**config.mk**
```make
export PLATFORM = asap7
export DESIGN_NAME = mem_fill_arbiter_flat
export DESIGN_NICKNAME = d
export VERILOG_FILES = /design/src/rtl/mem_fill_arbiter_if.sv /design/src/rtl/mem_fill_arbiter.sv /design/src/flat_wrapper.sv
export SDC_FILE = /design/constraint.sdc
export NUM_CORES = 1
export LEC_CHECK = 0
export BUFFER_PORTS_ARGS = -buffer_cell BUFx3_ASAP7_75t_R
export CAP_MARGIN = 25
export CORE_UTILIZATION = 53
export CORNER = TC
export CTS_BUF_LIST = BUFx8_ASAP7_75t_R
export DETAILED_ROUTE_END_ITERATION = 8
export PLACE_DENSITY = 0.88
export SLEW_MARGIN = 15
export SYNTH_ARGS = -nofsm -noshare
export SYNTH_HDL_FRONTEND = slang
export SYNTH_SLANG_ARGS = --single-unit
```
**constraint.sdc**
```tcl
# times in ps, capacitances in fF
create_clock -name clk -period 320 [get_ports clk]
set_clock_uncertainty 20 [all_clocks]
set_input_delay 48 -clock clk [delete_from_list [all_inputs] [get_ports clk]]
set_output_delay 48 -clock clk [all_outputs]
set_load 2 [all_outputs]
```
**src/rtl/mem_fill_arbiter_if.sv**
```systemverilog
// Bundle of requester, store and memory-port signals around mem_fill_arbiter.
// master: caches + memory model side; slave: the arbiter itself.
interface mem_fill_arbiter_if #(
  parameter int AWIDTH = 16,
  parameter int DWIDTH = 16
);
  logic              d_miss;
  logic [AWIDTH-1:0] d_miss_addr;
  logic              i_miss;
  logic [AWIDTH-1:0] i_miss_addr;
  logic              st_req;
  logic [AWIDTH-1:0] st_addr;
  logic [DWIDTH-1:0] st_data;
  logic              mem_valid;
  logic              mem_en;
  logic              mem_wr;
  logic [AWIDTH-1:0] mem_addr;
  logic [DWIDTH-1:0] mem_wdata;
  logic              d_fill_wen;
  logic              d_tag_wen;
  logic              i_fill_wen;
  logic              i_tag_wen;
  logic [2:0]        fill_word;
  logic              st_ack;
  logic              busy;

  // Handshake: misses and st_req are level requests held by the requester until
  // the matching *_tag_wen / st_ack pulse; there is no backpressure on memory data.
  modport master (
    output d_miss, d_miss_addr, i_miss, i_miss_addr, st_req, st_addr, st_data, mem_valid,
    input  mem_en, mem_wr, mem_addr, mem_wdata, d_fill_wen, d_tag_wen, i_fill_wen,
           i_tag_wen, fill_word, st_ack, busy
  );

  modport slave (
    input  d_miss, d_miss_addr, i_miss, i_miss_addr, st_req, st_addr, st_data, mem_valid,
    output mem_en, mem_wr, mem_addr, mem_wdata, d_fill_wen, d_tag_wen, i_fill_wen,
           i_tag_wen, fill_word, st_ack, busy
  );
endinterface

```
**src/rtl/mem_fill_arbiter.sv**
```systemverilog
// Arbiter/sequencer for the shared pipelined memory: 8-word cache fills and write-through stores.
// Optional MEM_ARB_FAIR_EN: alternate grants between the data side (D miss/store) and I miss.
module mem_fill_arbiter #(
  parameter int AWIDTH  = 16,
  parameter int DWIDTH  = 16,
  parameter int MEM_LAT = 4
) (
  input  logic                clk,
  input  logic                rst,
  mem_fill_arbiter_if.slave   bus,
  output logic [2:0]          state_dbg
);

  if (MEM_LAT < 1) begin : g_lat_check
    $error("mem_fill_arbiter: MEM_LAT must be at least 1");
  end

  typedef enum logic [2:0] {
    S_IDLE  = 3'd0,
    S_STORE = 3'd1,
    S_ISSUE = 3'd2,
    S_DRAIN = 3'd3,
    S_TAG   = 3'd4
  } state_t;

  state_t              state, state_nxt;
  logic                tgt_i;          // 0: D-cache fill, 1: I-cache fill
  logic [AWIDTH-5:0]   base_hi;
  logic [2:0]          issue_cnt;
  logic [2:0]          ret_cnt;
  logic [AWIDTH-1:0]   st_addr_q;
  logic [DWIDTH-1:0]   st_data_q;
  logic                gnt_d, gnt_s, gnt_i;
  logic                fill_act;

`ifdef MEM_ARB_FAIR_EN
  logic last_d;                        // 1: data side got the most recent grant

  always_comb begin
    gnt_d = 1'b0;
    gnt_s = 1'b0;
    gnt_i = 1'b0;
    if ((bus.d_miss || bus.st_req) && (!bus.i_miss || !last_d)) begin
      gnt_d = bus.d_miss;
      gnt_s = !bus.d_miss && bus.st_req;
    end else if (bus.i_miss) begin
      gnt_i = 1'b1;
    end
  end

  always_ff @(posedge clk or posedge rst) begin
    if (rst) begin
      last_d <= 1'b0;
    end else if (state == S_IDLE && (gnt_d || gnt_s || gnt_i)) begin
      last_d <= !gnt_i;
    end
  end
`else
  always_comb begin
    gnt_d = 1'b0;
    gnt_s = 1'b0;
    gnt_i = 1'b0;
    if (bus.d_miss)      gnt_d = 1'b1;
    else if (bus.st_req) gnt_s = 1'b1;
    else if (bus.i_miss) gnt_i = 1'b1;
  end
`endif

  assign fill_act = bus.mem_valid && (state == S_ISSUE || state == S_DRAIN);

  always_comb begin
    state_nxt = state;
    case (state)
      S_IDLE: begin
        if (gnt_s)               state_nxt = S_STORE;
        else if (gnt_d || gnt_i) state_nxt = S_ISSUE;
      end
      S_STORE: state_nxt = S_IDLE;
      S_ISSUE: begin
        if (fill_act && ret_cnt == 3'd7) state_nxt = S_TAG;
        else if (issue_cnt == 3'd7)      state_nxt = S_DRAIN;
      end
      S_DRAIN: begin
        if (fill_act && ret_cnt == 3'd7) state_nxt = S_TAG;
      end
      S_TAG:   state_nxt = S_IDLE;
      default: state_nxt = S_IDLE;
    endcase
  end

  always_ff @(posedge clk or posedge rst) begin
    if (rst) begin
      state     <= S_IDLE;
      tgt_i     <= 1'b0;
      base_hi   <= '0;
      issue_cnt <= 3'd0;
      ret_cnt   <= 3'd0;
      st_addr_q <= '0;
      st_data_q <= '0;
    end else begin
      state <= state_nxt;
      if (state == S_IDLE && (gnt_d || gnt_i)) begin
        tgt_i     <= gnt_i;
        base_hi   <= gnt_i ? bus.i_miss_addr[AWIDTH-1:4] : bus.d_miss_addr[AWIDTH-1:4];
        issue_cnt <= 3'd0;
        ret_cnt   <= 3'd0;
      end
      // Store operands are registered so the write cycle has no input-to-output path.
      if (state == S_IDLE && gnt_s) begin
        st_addr_q <= bus.st_addr;
        st_data_q <= bus.st_data;
      end
      if (state == S_ISSUE) issue_cnt <= issue_cnt + 3'd1;
      if (fill_act)         ret_cnt   <= ret_cnt + 3'd1;
    end
  end

  always_comb begin
    bus.mem_en     = (state == S_ISSUE) || (state == S_STORE);
    bus.mem_wr     = (state == S_STORE);
    bus.mem_wdata  = (state == S_STORE) ? st_data_q : '0;
    bus.st_ack     = (state == S_STORE);
    bus.busy       = (state != S_IDLE);
    bus.d_fill_wen = fill_act && !tgt_i;
    bus.i_fill_wen = fill_act && tgt_i;
    bus.fill_word  = fill_act ? ret_cnt : 3'd0;
    bus.d_tag_wen  = (state == S_TAG) && !tgt_i;
    bus.i_tag_wen  = (state == S_TAG) && tgt_i;
    bus.mem_addr   = '0;
    // Base is 16-byte aligned, so the word offset can be concatenated without a carry.
    if (state == S_ISSUE)      bus.mem_addr = {base_hi, issue_cnt, 1'b0};
    else if (state == S_STORE) bus.mem_addr = st_addr_q;
  end

  assign state_dbg = state;

endmodule

```
**src/flat_wrapper.sv**
```systemverilog
// flat-port wrapper written by rule: the top's interface ports become plain ports
module mem_fill_arbiter_flat 
#(
  parameter int AWIDTH  = 16,
  parameter int DWIDTH  = 16,
  parameter int MEM_LAT = 4
)
  (clk, rst, state_dbg, bus_d_miss, bus_d_miss_addr, bus_i_miss, bus_i_miss_addr, bus_st_req, bus_st_addr, bus_st_data, bus_mem_valid, bus_mem_en, bus_mem_wr, bus_mem_addr, bus_mem_wdata, bus_d_fill_wen, bus_d_tag_wen, bus_i_fill_wen, bus_i_tag_wen, bus_fill_word, bus_st_ack, bus_busy);
  mem_fill_arbiter_if #(.AWIDTH(AWIDTH), .DWIDTH(DWIDTH)) bus_i ();
  input  logic clk;
  input  logic rst;
  output logic [2:0] state_dbg;
  input wire logic [$bits(bus_i.d_miss)-1:0] bus_d_miss;
  input wire logic [$bits(bus_i.d_miss_addr)-1:0] bus_d_miss_addr;
  input wire logic [$bits(bus_i.i_miss)-1:0] bus_i_miss;
  input wire logic [$bits(bus_i.i_miss_addr)-1:0] bus_i_miss_addr;
  input wire logic [$bits(bus_i.st_req)-1:0] bus_st_req;
  input wire logic [$bits(bus_i.st_addr)-1:0] bus_st_addr;
  input wire logic [$bits(bus_i.st_data)-1:0] bus_st_data;
  input wire logic [$bits(bus_i.mem_valid)-1:0] bus_mem_valid;
  output wire logic [$bits(bus_i.mem_en)-1:0] bus_mem_en;
  output wire logic [$bits(bus_i.mem_wr)-1:0] bus_mem_wr;
  output wire logic [$bits(bus_i.mem_addr)-1:0] bus_mem_addr;
  output wire logic [$bits(bus_i.mem_wdata)-1:0] bus_mem_wdata;
  output wire logic [$bits(bus_i.d_fill_wen)-1:0] bus_d_fill_wen;
  output wire logic [$bits(bus_i.d_tag_wen)-1:0] bus_d_tag_wen;
  output wire logic [$bits(bus_i.i_fill_wen)-1:0] bus_i_fill_wen;
  output wire logic [$bits(bus_i.i_tag_wen)-1:0] bus_i_tag_wen;
  output wire logic [$bits(bus_i.fill_word)-1:0] bus_fill_word;
  output wire logic [$bits(bus_i.st_ack)-1:0] bus_st_ack;
  output wire logic [$bits(bus_i.busy)-1:0] bus_busy;
  assign bus_i.d_miss = bus_d_miss;
  assign bus_i.d_miss_addr = bus_d_miss_addr;
  assign bus_i.i_miss = bus_i_miss;
  assign bus_i.i_miss_addr = bus_i_miss_addr;
  assign bus_i.st_req = bus_st_req;
  assign bus_i.st_addr = bus_st_addr;
  assign bus_i.st_data = bus_st_data;
  assign bus_i.mem_valid = bus_mem_valid;
  assign bus_mem_en = bus_i.mem_en;
  assign bus_mem_wr = bus_i.mem_wr;
  assign bus_mem_addr = bus_i.mem_addr;
  assign bus_mem_wdata = bus_i.mem_wdata;
  assign bus_d_fill_wen = bus_i.d_fill_wen;
  assign bus_d_tag_wen = bus_i.d_tag_wen;
  assign bus_i_fill_wen = bus_i.i_fill_wen;
  assign bus_i_tag_wen = bus_i.i_tag_wen;
  assign bus_fill_word = bus_i.fill_word;
  assign bus_st_ack = bus_i.st_ack;
  assign bus_busy = bus_i.busy;
  mem_fill_arbiter #(.AWIDTH(AWIDTH), .DWIDTH(DWIDTH), .MEM_LAT(MEM_LAT)) u_core (.clk(clk), .rst(rst), .bus(bus_i), .state_dbg(state_dbg));
endmodule
```
After elaboration in Yosys (flattened, before gate mapping)
Cells that the tools add are included.
{ "totals": {"ff_bits": 54, "inputBits": 70} }
{ "op_classes": {"n_addsub": 2, "n_eq_ne": 9, "muxes": 20, "reduce_logical": 17} }
{ "op_table": {"columns": ["cell", "n"], "rows": [
  ["2-to-1 mux 16 bit", 3],
  ["2-to-1 mux 3 bit", 9],
  ["2-to-1 mux 12 bit", 1],
  ["equality test 3 bit (second input constant)", 3],
  ["one-hot mux 3 bit (3 select lines)", 1],
  ["logical AND 1 bit", 8],
  ["adder 3 x 1 -> 3 bit (second input constant)", 2],
  ["equality test 3 x 2 -> 1 bit (second input constant)", 2],
  ["2-to-1 mux 1 bit", 6],
  ["!= test 3 x 1 -> 1 bit (second input constant)", 2],
  ["nonzero test 2 bit", 2],
  ["equality test 3 x 1 -> 1 bit (second input constant)", 1],
  ["zero test 3 bit", 1],
  ["logical OR 1 bit", 3],
  ["AND reduction 3 bit", 1],
  ["nonzero test 3 bit", 1],
  ["!= test 2 bit (second input constant)", 1],
  ["zero test 1 bit", 1]
]} }

Longest topological paths before layout
Gate-level depths: netlist of the first run.
{ "depth": {"word_depth": 7, "depth_mapped": 7, "depth_no_buf": 6} }

Worst setup path after synthesis of the first run
Ideal clock, no wire load.
{ "synth_timing": {"kind": "reg2out", "start": "reg u_core.state[2] (netlist: u_core.state_dbg[2])", "end": "out bus_st_ack", "arrival_ps": 249.1, "t_required_ps": 252.0, "setup_slack_ps": 2.9, "stages_incl_launch_ff": 7, "path_buffers": 3, "cell_sequence": "DFFASRHQNx1 INVx5 OR3x1 BUFx2 BUFx2 INVx1 BUFx2"} }
{ "synth_between": {"elab_chain_cells": 1} }
{ "synth_lines": {"columns": ["item", "line", "rtl"], "rows": [
  ["start: declaration", "mem_fill_arbiter.sv:26", "state_t state, state_nxt;"],
  ["start signal: assignment", "mem_fill_arbiter.sv:101", "state <= state_nxt;"],
  ["equality test 3 x 1 -> 1 bit", null, null],
  ["end: declaration", "flat_wrapper.sv:30", "output wire logic [$bits(bus_i.st_ack)-1:0] bus_st_ack;"]
]} }
No other way between the ends.

Final worst setup path of the first run
{ "layout_timing": {"start": "reg u_core.state[2] (netlist: u_core.state_dbg[2])", "end": "out bus_mem_addr[11]"} }
{ "layout_between": {"elab_chain_cells": 3, "word_cells_on_any_way": 4} }
{ "layout_lines": {"columns": ["item", "line", "rtl"], "rows": [
  ["equality test 3 x 1 -> 1 bit", "mem_fill_arbiter.sv:132", "else if (state == S_STORE) bus.mem_addr = st_addr_q;"],
  ["2-to-1 mux 16 bit", "mem_fill_arbiter.sv:132", null],
  ["2-to-1 mux 16 bit (*)", "mem_fill_arbiter.sv:131", "if (state == S_ISSUE) bus.mem_addr = {base_hi, issue_cnt, 1'b0};"],
  ["end: declaration", "flat_wrapper.sv:23", "output wire logic [$bits(bus_i.mem_addr)-1:0] bus_mem_addr;"]
]} }
Mark *: on every way between the ends. The rest lies on a longest branch, timed or not.

==> results of run 1 <==
==> synth_stat cells, types with 2 or more instances <==
cell	count	share of area
AND2x2	7	0.015
AND3x1	16	0.034
AND4x1	2	0.0049
AO21x1	19	0.040
BUFx2	10	0.017
BUFx3	8	0.017
BUFx6f	3	0.010
DFFASRHQNx1	54	0.49
INVx1	11	0.012
NAND2x1	47	0.099
NOR2x1	20	0.042
OA21x2	47	0.12
OAI21x1	2	0.0056
OAI22x1	15	0.052
OR3x1	4	0.0084
==> through the flow <==
| step | area, um^2 | setup slack, ps | power (mW) | std cells |
|---|---|---|---|---|
| after floorplan | 43.99 | 2.898 | 0.8258 | 330 |
| after global placement | 54.38 | 29.53 | 0.9804 | 487 |
| after detailed placement | 54.38 | 29.41 | 0.9878 | 487 |
| after CTS | 58.50 | -3.444 | 1.136 | 531 |
| after global routing | 58.89 | -11.04 | 1.172 | 536 |
| final | 58.89 | -6.109 | 1.133 | 536 |
==> power by group through the flow <==
stage	combinational (mW)	clock, mW	sequential [mW]
after floorplan	0.399	0	0.427
after global placement	0.543	0	0.437
after detailed placement	0.548	0	0.440
after CTS	0.585	0.121	0.430
after global routing	0.610	0.126	0.436
final	0.584	0.120	0.429
==> metal layers <==
| layer | wire length (um) | track usage | up-vias |
|---|---|---|---|
| M3 | 462 | 0.1968 | 209 |
| M6 | 0 | 0 | 0 |
| M2 | 298 | 0.1982 | 1794 |
| M1 | - | - | 1260 |
| M5 | 64 | 0.04479 | 0 |
| M7 | 0 | 0 | - |
| M4 | 85 | 0.03310 | 63 |
==> worst max-delay path by stage <==
stage,startpoint,endpoint,slack (ps),cells after the start
floorplan,u_core.state_dbg[2],bus_st_ack,3,6
global placement,u_core.state_dbg[2],bus_mem_addr[9],30,5
detailed placement,u_core.state_dbg[2],bus_mem_addr[9],29,5
CTS,u_core.state_dbg[2],bus_mem_addr[15],-3,5
global route,u_core.state_dbg[2],bus_mem_addr[13],-11,5
finish,u_core.state_dbg[2],bus_mem_addr[11],-6,5
==> logic make-up (layout without fill, tap and decap cells) <==
family,Yosys count,count (layout),synth area share
simple gates,101,101,0.2204
compound gates,86,86,0.2250
flops,54,54,0.4913
buf+inv,35,177,0.06228
other cells,1,54,0.001050
==> sequential cells by signal, indices dropped and copies added, names as in the netlist <==
signal	count
u_core.st_addr_q	16
u_core.issue_cnt	3
u_core.base_hi	12
u_core.st_data_q	16
u_core.state_dbg	3
u_core.ret_cnt	3
u_core.tgt_i	1
==> final cells by class <==
cell class	instances	area (um^2)	area share
clock buffer	5	0.8748	0.01486
clock inverter	3	0.1895	0.003219
inverter	14	0.7436	0.01263
multi-input combinational	187	18.59	0.3157
sequential	54	20.47	0.3476
tap	64	1.866	0.03169
tie	54	2.362	0.04011
timing repair buffer	155	13.79	0.2342
==> repair_timing <==
item | CTS | global route
hold buffers | 28 | 4
endpoints found under the setup margin | 35 | 40
gates resized for setup | 8 | 1
pin swaps | 1 | 0
endpoints found under the hold margin | 28 | 4
setup buffers | 6 | 1
gates cloned | 2 | 0
==> worst max-delay path: cells and delay by family (launching register included) <==
family / cells / cell delay (ps)
AOI/OAI and AO/OA: 1 / 18
DFF: 1 / 75
and+or+nand+nor: 1 / 49
buffers and inverters: 3 / 62
==> run_results.csv, run 1 <==
group,metric,value,unit
finish,n_antenna_cell,0,
floorplanning,core_area,76.05,um^2
power_and_ir_drop,p_seq_frac,0.379,
setup_path,end_kind,"primary output",
global_route,grt_pass1_vias,3167,
status,violations,"setup timing",
setup_path,cp_cell_sequence,"INVx5, OR3x2, BUFx12f, OAI22x1, BUFx3",
clocking,cts_tree,"built",
clocking,cts_sinks,54,
clocking,cts-root-buf,"BUFx8",
setup_path,critPathMaxFanout,9,
detailed_routing,detail_route.wl_per_cell,1.698,um
finish,drive_above_1_share,0.4852,
timing,finalHoldViolCount,0,
timing,finalSetupViolCount,27,
power_and_ir_drop,switchingPower,0.4109,mW
timing,tightest_slew,120.2,ps
hold_path,hp-class,"primary input to async pin",
power_and_ir_drop,peakVddDrop,0.006671,V
logic_synthesis,yosysUniqueCellTypes,27,
timing,relSlewSlack,0.6245,
clocking,clockBufferDepth,2,
global_route,grt-ovfl-total,0,
timing,rsz0062_at_grt,"true",
finish,final_nets,541,
placement,gp_congestion,0.5411,
floorplanning,boundaryPins,116,
setup_path,critPathArrivalTime,258,ps
timing,period_needed,326.1,ps
status,status,"finished with violations",
clocking,cts.clk_slew.worst_paths,19,ps
logic_synthesis,seq_area_frac_synth,0.4913,
floorplanning,start_util,0.5479,
floorplanning,die_x,10.87,um
timing,holdWs,1.826,ps
power_and_ir_drop,p_int,0.7224,mW
finish,final_common_cell,"BUFx3",
clocking,clock_latency,49,ps
clocking,cts_buffers,5,
power_and_ir_drop,swShare,0.3626,
floorplanning,rows,32,
power_and_ir_drop,pwr_density_cell,19250,nW/um^2
global_route,grt_max_degree,66,
finish,final_cell_mix,"BUFx3 (116), DFFASRHQNx1 (54), TIEHIx1 (54), NAND2x1 (47), OA21x2 (47)",
detailed_routing,drt_iter0_markers,73,
timing,fmax,3066,MHz
detailed_routing,routed_wl,910,um
timing,maxSlewViolCount,0,
floorplanning,die_h,10.87,um
clocking,htreeDepth,2,
detailed_routing,dr.pass1.iters,4,
finish,fin_util,0.7743,
setup_path,crit_type,"flip-flop to primary output",
logic_synthesis,syn_area,41.67,um^2
placement,io_buffers,107,
logic_synthesis,synth_cells,277,
finish,synthToLayoutAreaGrowth,41.32,%
job,maxCapViolations,0,
detailed_routing,drc,0,
detailed_routing,vias_per_cell,6.205,
power_and_ir_drop,pwr-share-clk,0.106,
global_route,grt_usage,0.09638,
detailed_routing,via_count,3326,
logic_synthesis,yosysWarnings,1,
logic_synthesis,ys.flop_type,"DFFASRHQNx1",
setup_path,reg2reg_slack,20,ps
finish,fillers,401,
setup_path,cpPeakStageDelay,75,ps
setup_path,worstPathRequired,252,ps
placement,dp_hpwl,648,um
power_and_ir_drop,p_leak,46.98,nW
logic_synthesis,synthArstFlopShare,1.000,
power_and_ir_drop,power_frac_comb,0.515,
timing,setup_ws,-6.109,ps
timing,setup_tns,-105.5,ps
detailed_routing,postRouteAntennaNets,0,
setup_path,r2r_cells,6,
timing,period_share,1.019,
logic_synthesis,synth_seq_cells,54,
logic_synthesis,syn_area_per_cell,0.1504,um^2
global_route,grt_first_pass_wirelength,1489,um
setup_path,rr_startpoint,"u_core.state_dbg[2]",
setup_path,reg2reg_to,"u_core.st_data_q[15]",
setup_path,crit_slowest_cell,"DFFASRHQNx1",
setup_path,cp-start-kind,"flip-flop",
floorplanning,die-area,118.1,um^2
(Power assumes the default switching activity.)
==> inputs of run 2 (changes only) <==
- CORE_ASPECT_RATIO: unset -> 2
==> run_results.csv, run 2 (synthesized netlist as in run 1, its figures left out) <==
group,metric,value,unit
setup_path,crit_path_end,"bus_mem_addr[11]",
timing,rsz0062_at_grt,"true",
power_and_ir_drop,p_leak,48.16,nW
timing,finalSetupViolCount,34,
timing,fmax,2962,MHz
placement,dp_hpwl,682.8,um
floorplanning,core_area,77.13,um^2
detailed_routing,drt_iter0_markers,73,
global_route,grt_first_pass_wirelength,1494,um
global_route,grt-ovfl-total,0,
detailed_routing,routed_wl,956,um
detailed_routing,dr.pass1.iters,3,
detailed_routing,vias_per_cell,5.855,
power_and_ir_drop,peakVddDrop,0.004323,V
finish,synthToLayoutAreaGrowth,44.65,%
finish,final_common_cell,"BUFx3",
detailed_routing,wl_m3,513,um
floorplanning,die_h,14.54,um
finish,top_regs,"u_core.st_addr_q x16, u_core.st_data_q x16, u_core.base_hi x12",
setup_path,reg2reg_to,"u_core.st_data_q[0]",
clocking,cts_sinks,54,
placement,gp_congestion,0.5898,
finish,register_area,20.47,um^2
timing,period_needed,337.6,ps
floorplanning,start_util,0.5403,
setup_path,rr_startpoint,"u_core.state_dbg[1]",
finish,drive_above_1_share,0.4905,
global_route,grt_max_degree,55,
placement,io_buffers,107,
setup_path,worstPathRequired,252,ps
timing,period_share,1.055,
clocking,clockBufferDepth,2,
detailed_routing,route.m4.wl,109,um
floorplanning,boundaryPins,116,
timing,setup_tns,-416.8,ps
floorplanning,rows,46,
timing,tightest_slew,227.8,ps
floorplanning,die_x,8.269,um
clocking,cts_tree,"built",
timing,finalHoldViolCount,0,
timing,relSlewSlack,0.2880,
clocking,clock_latency,48,ps
detailed_routing,wl_m2,291,um
setup_path,critPathArrivalTime,270,ps
detailed_routing,via_count,3320,
hold_path,hp-class,"primary input to flip-flop",
finish,multi_input_area,18.63,um^2
power_and_ir_drop,pwr_density_cell,19340,nW/um^2
power_and_ir_drop,total_power,1.165,mW
timing,holdWs,15.27,ps
finish,n_antenna_cell,0,
detailed_routing,detail_route.wl_per_cell,1.686,um
job,maxCapViolations,0,
clocking,cts-root-buf,"BUFx8",
timing,setup_ws,-17.63,ps
setup_path,critPathMaxFanout,6,
finish,fillers,359,
status,violations,"setup timing",
global_route,grt_pass1_vias,3220,
finish,final_cell_mix,"BUFx3 (115), DFFASRHQNx1 (54), TIEHIx1 (54), NAND2x1 (47), OA21x2 (47)",
setup_path,cp-start-kind,"flip-flop",
clocking,cts_buffers,5,
setup_path,crit_type,"flip-flop to primary output",
finish,fin_area,60.27,um^2
status,status,"finished with violations",
global_route,grt_usage,0.09769,
setup_path,reg2reg_slack,11,ps
clocking,cts.clk_slew.worst_paths,19,ps
clocking,htreeDepth,2,
detailed_routing,drc,0,
timing,maxSlewViolCount,0,
placement,placed_area,55.32,um^2
setup_path,crit_start,"u_core.state_dbg[2]",
floorplanning,die-area,120.2,um^2
setup_path,r2r_cells,7,
finish,final_nets,545,
detailed_routing,postRouteAntennaNets,0,
setup_path,end_kind,"primary output",
-- run 2: where the power goes --
group,switching (mW),total [mW],internal [mW]
clock,0.0619,0.127,0.0653
combinational,0.266,0.605,0.339
sequential,0.0926,0.433,0.340
total,0.421,1.17,0.744
-- run 2: critical path: stages (launching register included) --
cell         delay, ps
DFFASRHQNx1         60
BUFx6f              24
INVx5                9
OR3x2               52
BUFx6f              32
OAI22x1             16
BUFx3               23
-- run 2: worst min-delay path by stage --
stage                         from              endpoint  slack [ps]  cells past startpoint
3_3_place_gp   u_core.st_data_q[6]   u_core.st_data_q[6]          52                      2
6_report           bus_st_data[15]  u_core.st_data_q[15]          15                      3
2_1_floorplan       bus_st_addr[0]   u_core.st_addr_q[0]          39                      1
4_1_cts             bus_st_data[6]   u_core.st_data_q[6]         0.2                      2
5_1_grt            bus_st_data[15]  u_core.st_data_q[15]          15                      3
3_5_place_dp   u_core.st_data_q[7]   u_core.st_data_q[7]          53                      2
-- run 2: layout make-up --
class                      count  share of cell area
inverter                      14             0.01258
multi-input combinational    187              0.3091
clock inverter                 1            0.001209
tap                           92             0.04451
tie                           54             0.03919
timing repair buffer         159              0.2363
clock buffer                   6             0.01742
sequential                    54              0.3396
-- run 2: metrics by stage --
step / std cells / utilization / setup WS (ps)
finish: 567 / 0.7815 / -17.63
global route: 567 / 0.7815 / -25.29
detailed placement: 517 / 0.7172 / 19.66
CTS: 559 / 0.7684 / -15.69
floorplan: 330 / - / 2.898
global placement: 517 / 0.7172 / 22.93
-- run 2: what timing repair did --
item / 4_1_cts / 5_1_grt
gates cloned: 1 / 3
endpoints found under the setup margin: 35 / 35
gates resized for setup: 4 / 10
hold buffers: 31 / 1
setup buffers: 3 / 4
endpoints found under the hold margin: 31 / 1
pin swaps: 0 / 4
-- run 2: routing by layer --
| metal | share of wire | global-route usage |
|---|---|---|
| M2 | 0.30 | 0.1933 |
| M3 | 0.54 | 0.2043 |
| M4 | 0.11 | 0.04257 |
| M5 | 0.043 | 0.03725 |
| M6 | 0 | 0 |
| M7 | 0 | 0 |
==> inputs of run 3 (changes only) <==
==> constraint.sdc (replaced) <==
# times in ps, capacitances in fF
create_clock -name clk -period 320 [get_ports clk]
set_clock_uncertainty 20 [all_clocks]
set_input_delay 16 -clock clk [delete_from_list [all_inputs] [get_ports clk]]
set_output_delay 16 -clock clk [all_outputs]
set_load 2 [all_outputs]
==> run_results.csv, run 3 (synthesized netlist as in run 1, its figures left out) <==
group,metric,value,unit
status,status,"finished with violations",
status,violations,"hold timing",
setup_path,rr_startpoint,"u_core.state_dbg[2]",
floorplanning,start_util,0.5403,
clocking,cts_tree,"built",
clocking,cts_sinks,54,
floorplanning,die-area,120.2,um^2
finish,synthToLayoutAreaGrowth,51.92,%
clocking,clock_latency,49,ps
setup_path,cp-start-kind,"flip-flop",
placement,io_buffers,107,
timing,tightest_slew,232.4,ps
global_route,grt_first_pass_wirelength,1686,um
detailed_routing,wl_m2,310,um
detailed_routing,dr.pass1.iters,2,
finish,fillers,345,
global_route,grt_usage,0.1107,
clocking,cts-root-buf,"BUFx8",
global_route,m3_usage,0.2453,
setup_path,crit_type,"flip-flop to primary output",
global_route,grtUsagem2,0.2061,
power_and_ir_drop,pwr_density_cell,18210,nW/um^2
global_route,gr-max-usage-layer,"M3",
finish,fin_area,63.31,um^2
detailed_routing,drc,0,
clocking,htreeDepth,2,
setup_path,crit_slowest_cell,"DFFASRHQNx1",
floorplanning,die_h,14.54,um
placement,dp_hpwl,702,um
timing,rsz0062_at_grt,"false",
finish,final_common_cell,"BUFx3",
job,maxCapViolations,0,
clocking,cts.clk_slew.worst_paths,18,ps
placement,pre_cts_ws,33.39,ps
detailed_routing,route.m4.wl,119,um
floorplanning,rows,46,
detailed_routing,vias_per_cell,5.898,
finish,top_regs,"u_core.st_addr_q x16, u_core.st_data_q x16, u_core.base_hi x12",
timing,maxSlewViolCount,0,
placement,placed_area,55.11,um^2
floorplanning,core_area,77.13,um^2
placement,gp_congestion,0.5862,
timing,relSlewSlack,0.2737,
detailed_routing,via_count,3645,
hold_path,hp-class,"primary input to async pin",
timing,fmax,3226,MHz
finish,drive_above_1_share,0.5342,
detailed_routing,detail_route.wl_per_cell,1.701,um
finish,multi_input_area,18.57,um^2
setup_path,end_kind,"primary output",
setup_path,crit_start,"u_core.state_dbg[1]",
finish,n_antenna_cell,0,
timing,setup_ws,10.02,ps
power_and_ir_drop,p_leak,49.49,nW
detailed_routing,wl_m3,574,um
global_route,grt_pass1_vias,3619,
timing,period_share,0.9687,
timing,setup_tns,0,ps
setup_path,crit_path_frequent_cell,"BUFx3",
detailed_routing,postRouteAntennaNets,0,
setup_path,worstPathRequired,284,ps
finish,register_area,20.47,um^2
detailed_routing,routed_wl,1051,um
timing,holdWs,-3.381,ps
clocking,cts_buffers,5,
global_route,grt_max_degree,55,
setup_path,r2r_cells,6,
clocking,clockBufferDepth,2,
floorplanning,boundaryPins,116,
floorplanning,die_x,8.269,um
setup_path,critPathArrivalTime,274,ps
timing,finalHoldViolCount,2,
setup_path,cp_cell_sequence,"BUFx3, INVx2, OR3x1, BUFx10, INVx1, BUFx3",
setup_path,cpPeakStageDelay,64,ps
timing,finalSetupViolCount,0,
power_and_ir_drop,peakVddDrop,0.005639,V
finish,final_nets,595,
global_route,grt-ovfl-total,0,
timing,period_needed,310.0,ps
detailed_routing,drt_iter0_markers,61,
finish,final_cell_mix,"BUFx3 (114), BUFx2 (90), DFFASRHQNx1 (54), TIEHIx1 (54)",
global_route,m4_usage,0.04292,
setup_path,critPathMaxFanout,34,
## run 3: changes by cell type in the layout (fill, tap and decap cells not counted), sizes merged
cell | previous run | this run
BUF | 165 | 215
INV | 15 | 16
## run 3: layout make-up
| cell class | count | area share |
|---|---|---|
| multi-input combinational | 187 | 0.2934 |
| timing repair buffer | 209 | 0.2736 |
| clock inverter | 2 | 0.001612 |
| tie | 54 | 0.03731 |
| inverter | 14 | 0.01175 |
| tap | 92 | 0.04238 |
| sequential | 54 | 0.3234 |
| clock buffer | 6 | 0.01658 |
## run 3: through the flow
step                        util  instances  hold WS (ps)  power (mW)
after floorplan                -        330         6.673      0.8258
after global placement    0.7146        516         21.80      0.9811
after detailed placement  0.7146        516         21.88      0.9916
after CTS                 0.8170        615        0.1103       1.147
after global routing      0.8208        618       0.09454       1.189
final                     0.8208        618        -3.381       1.153
## run 3: what timing repair did
action,CTS,global route
pin swaps,0,0
hold endpoints to repair,47,3
hold buffers,87,3
setup endpoints to repair,35,4
setup buffers,4,0
gates resized for setup,0,3
## run 3: path summary, 6_finish.rpt
path                                             to  slack, ps
worst max-delay path                     bus_mem_wr         10
max in group asynchronous       u_core.st_data_q[4]        239
worst min-delay path            u_core.st_addr_q[2]         -3
min in group clk                  u_core.base_hi[4]          1
worst max register to register  u_core.st_data_q[9]         17
worst min register to register  u_core.st_data_q[8]         53
## run 3: critical path: cells and delay by family, from the launching register on
family | cells | cell delay, ps
simple gates | 1 | 32
buf+inv | 5 | 117
flops | 1 | 64
## run 3: per-layer routing
layer  vias up  part of all wire
M6           0                 0
M4          49              0.11
M2        1965              0.29
M7           -                 0
M3         263              0.55
M1        1368                 -
M5           0             0.044
## run 3: report_power, final
part           leakage [nW]  switching, mW  internal, mW  total, mW
Combinational          37.9          0.262         0.329      0.591
Clock                  1.51         0.0618        0.0653      0.127
Sequential             10.1         0.0939         0.340      0.434
Total                  49.5          0.418         0.735       1.15
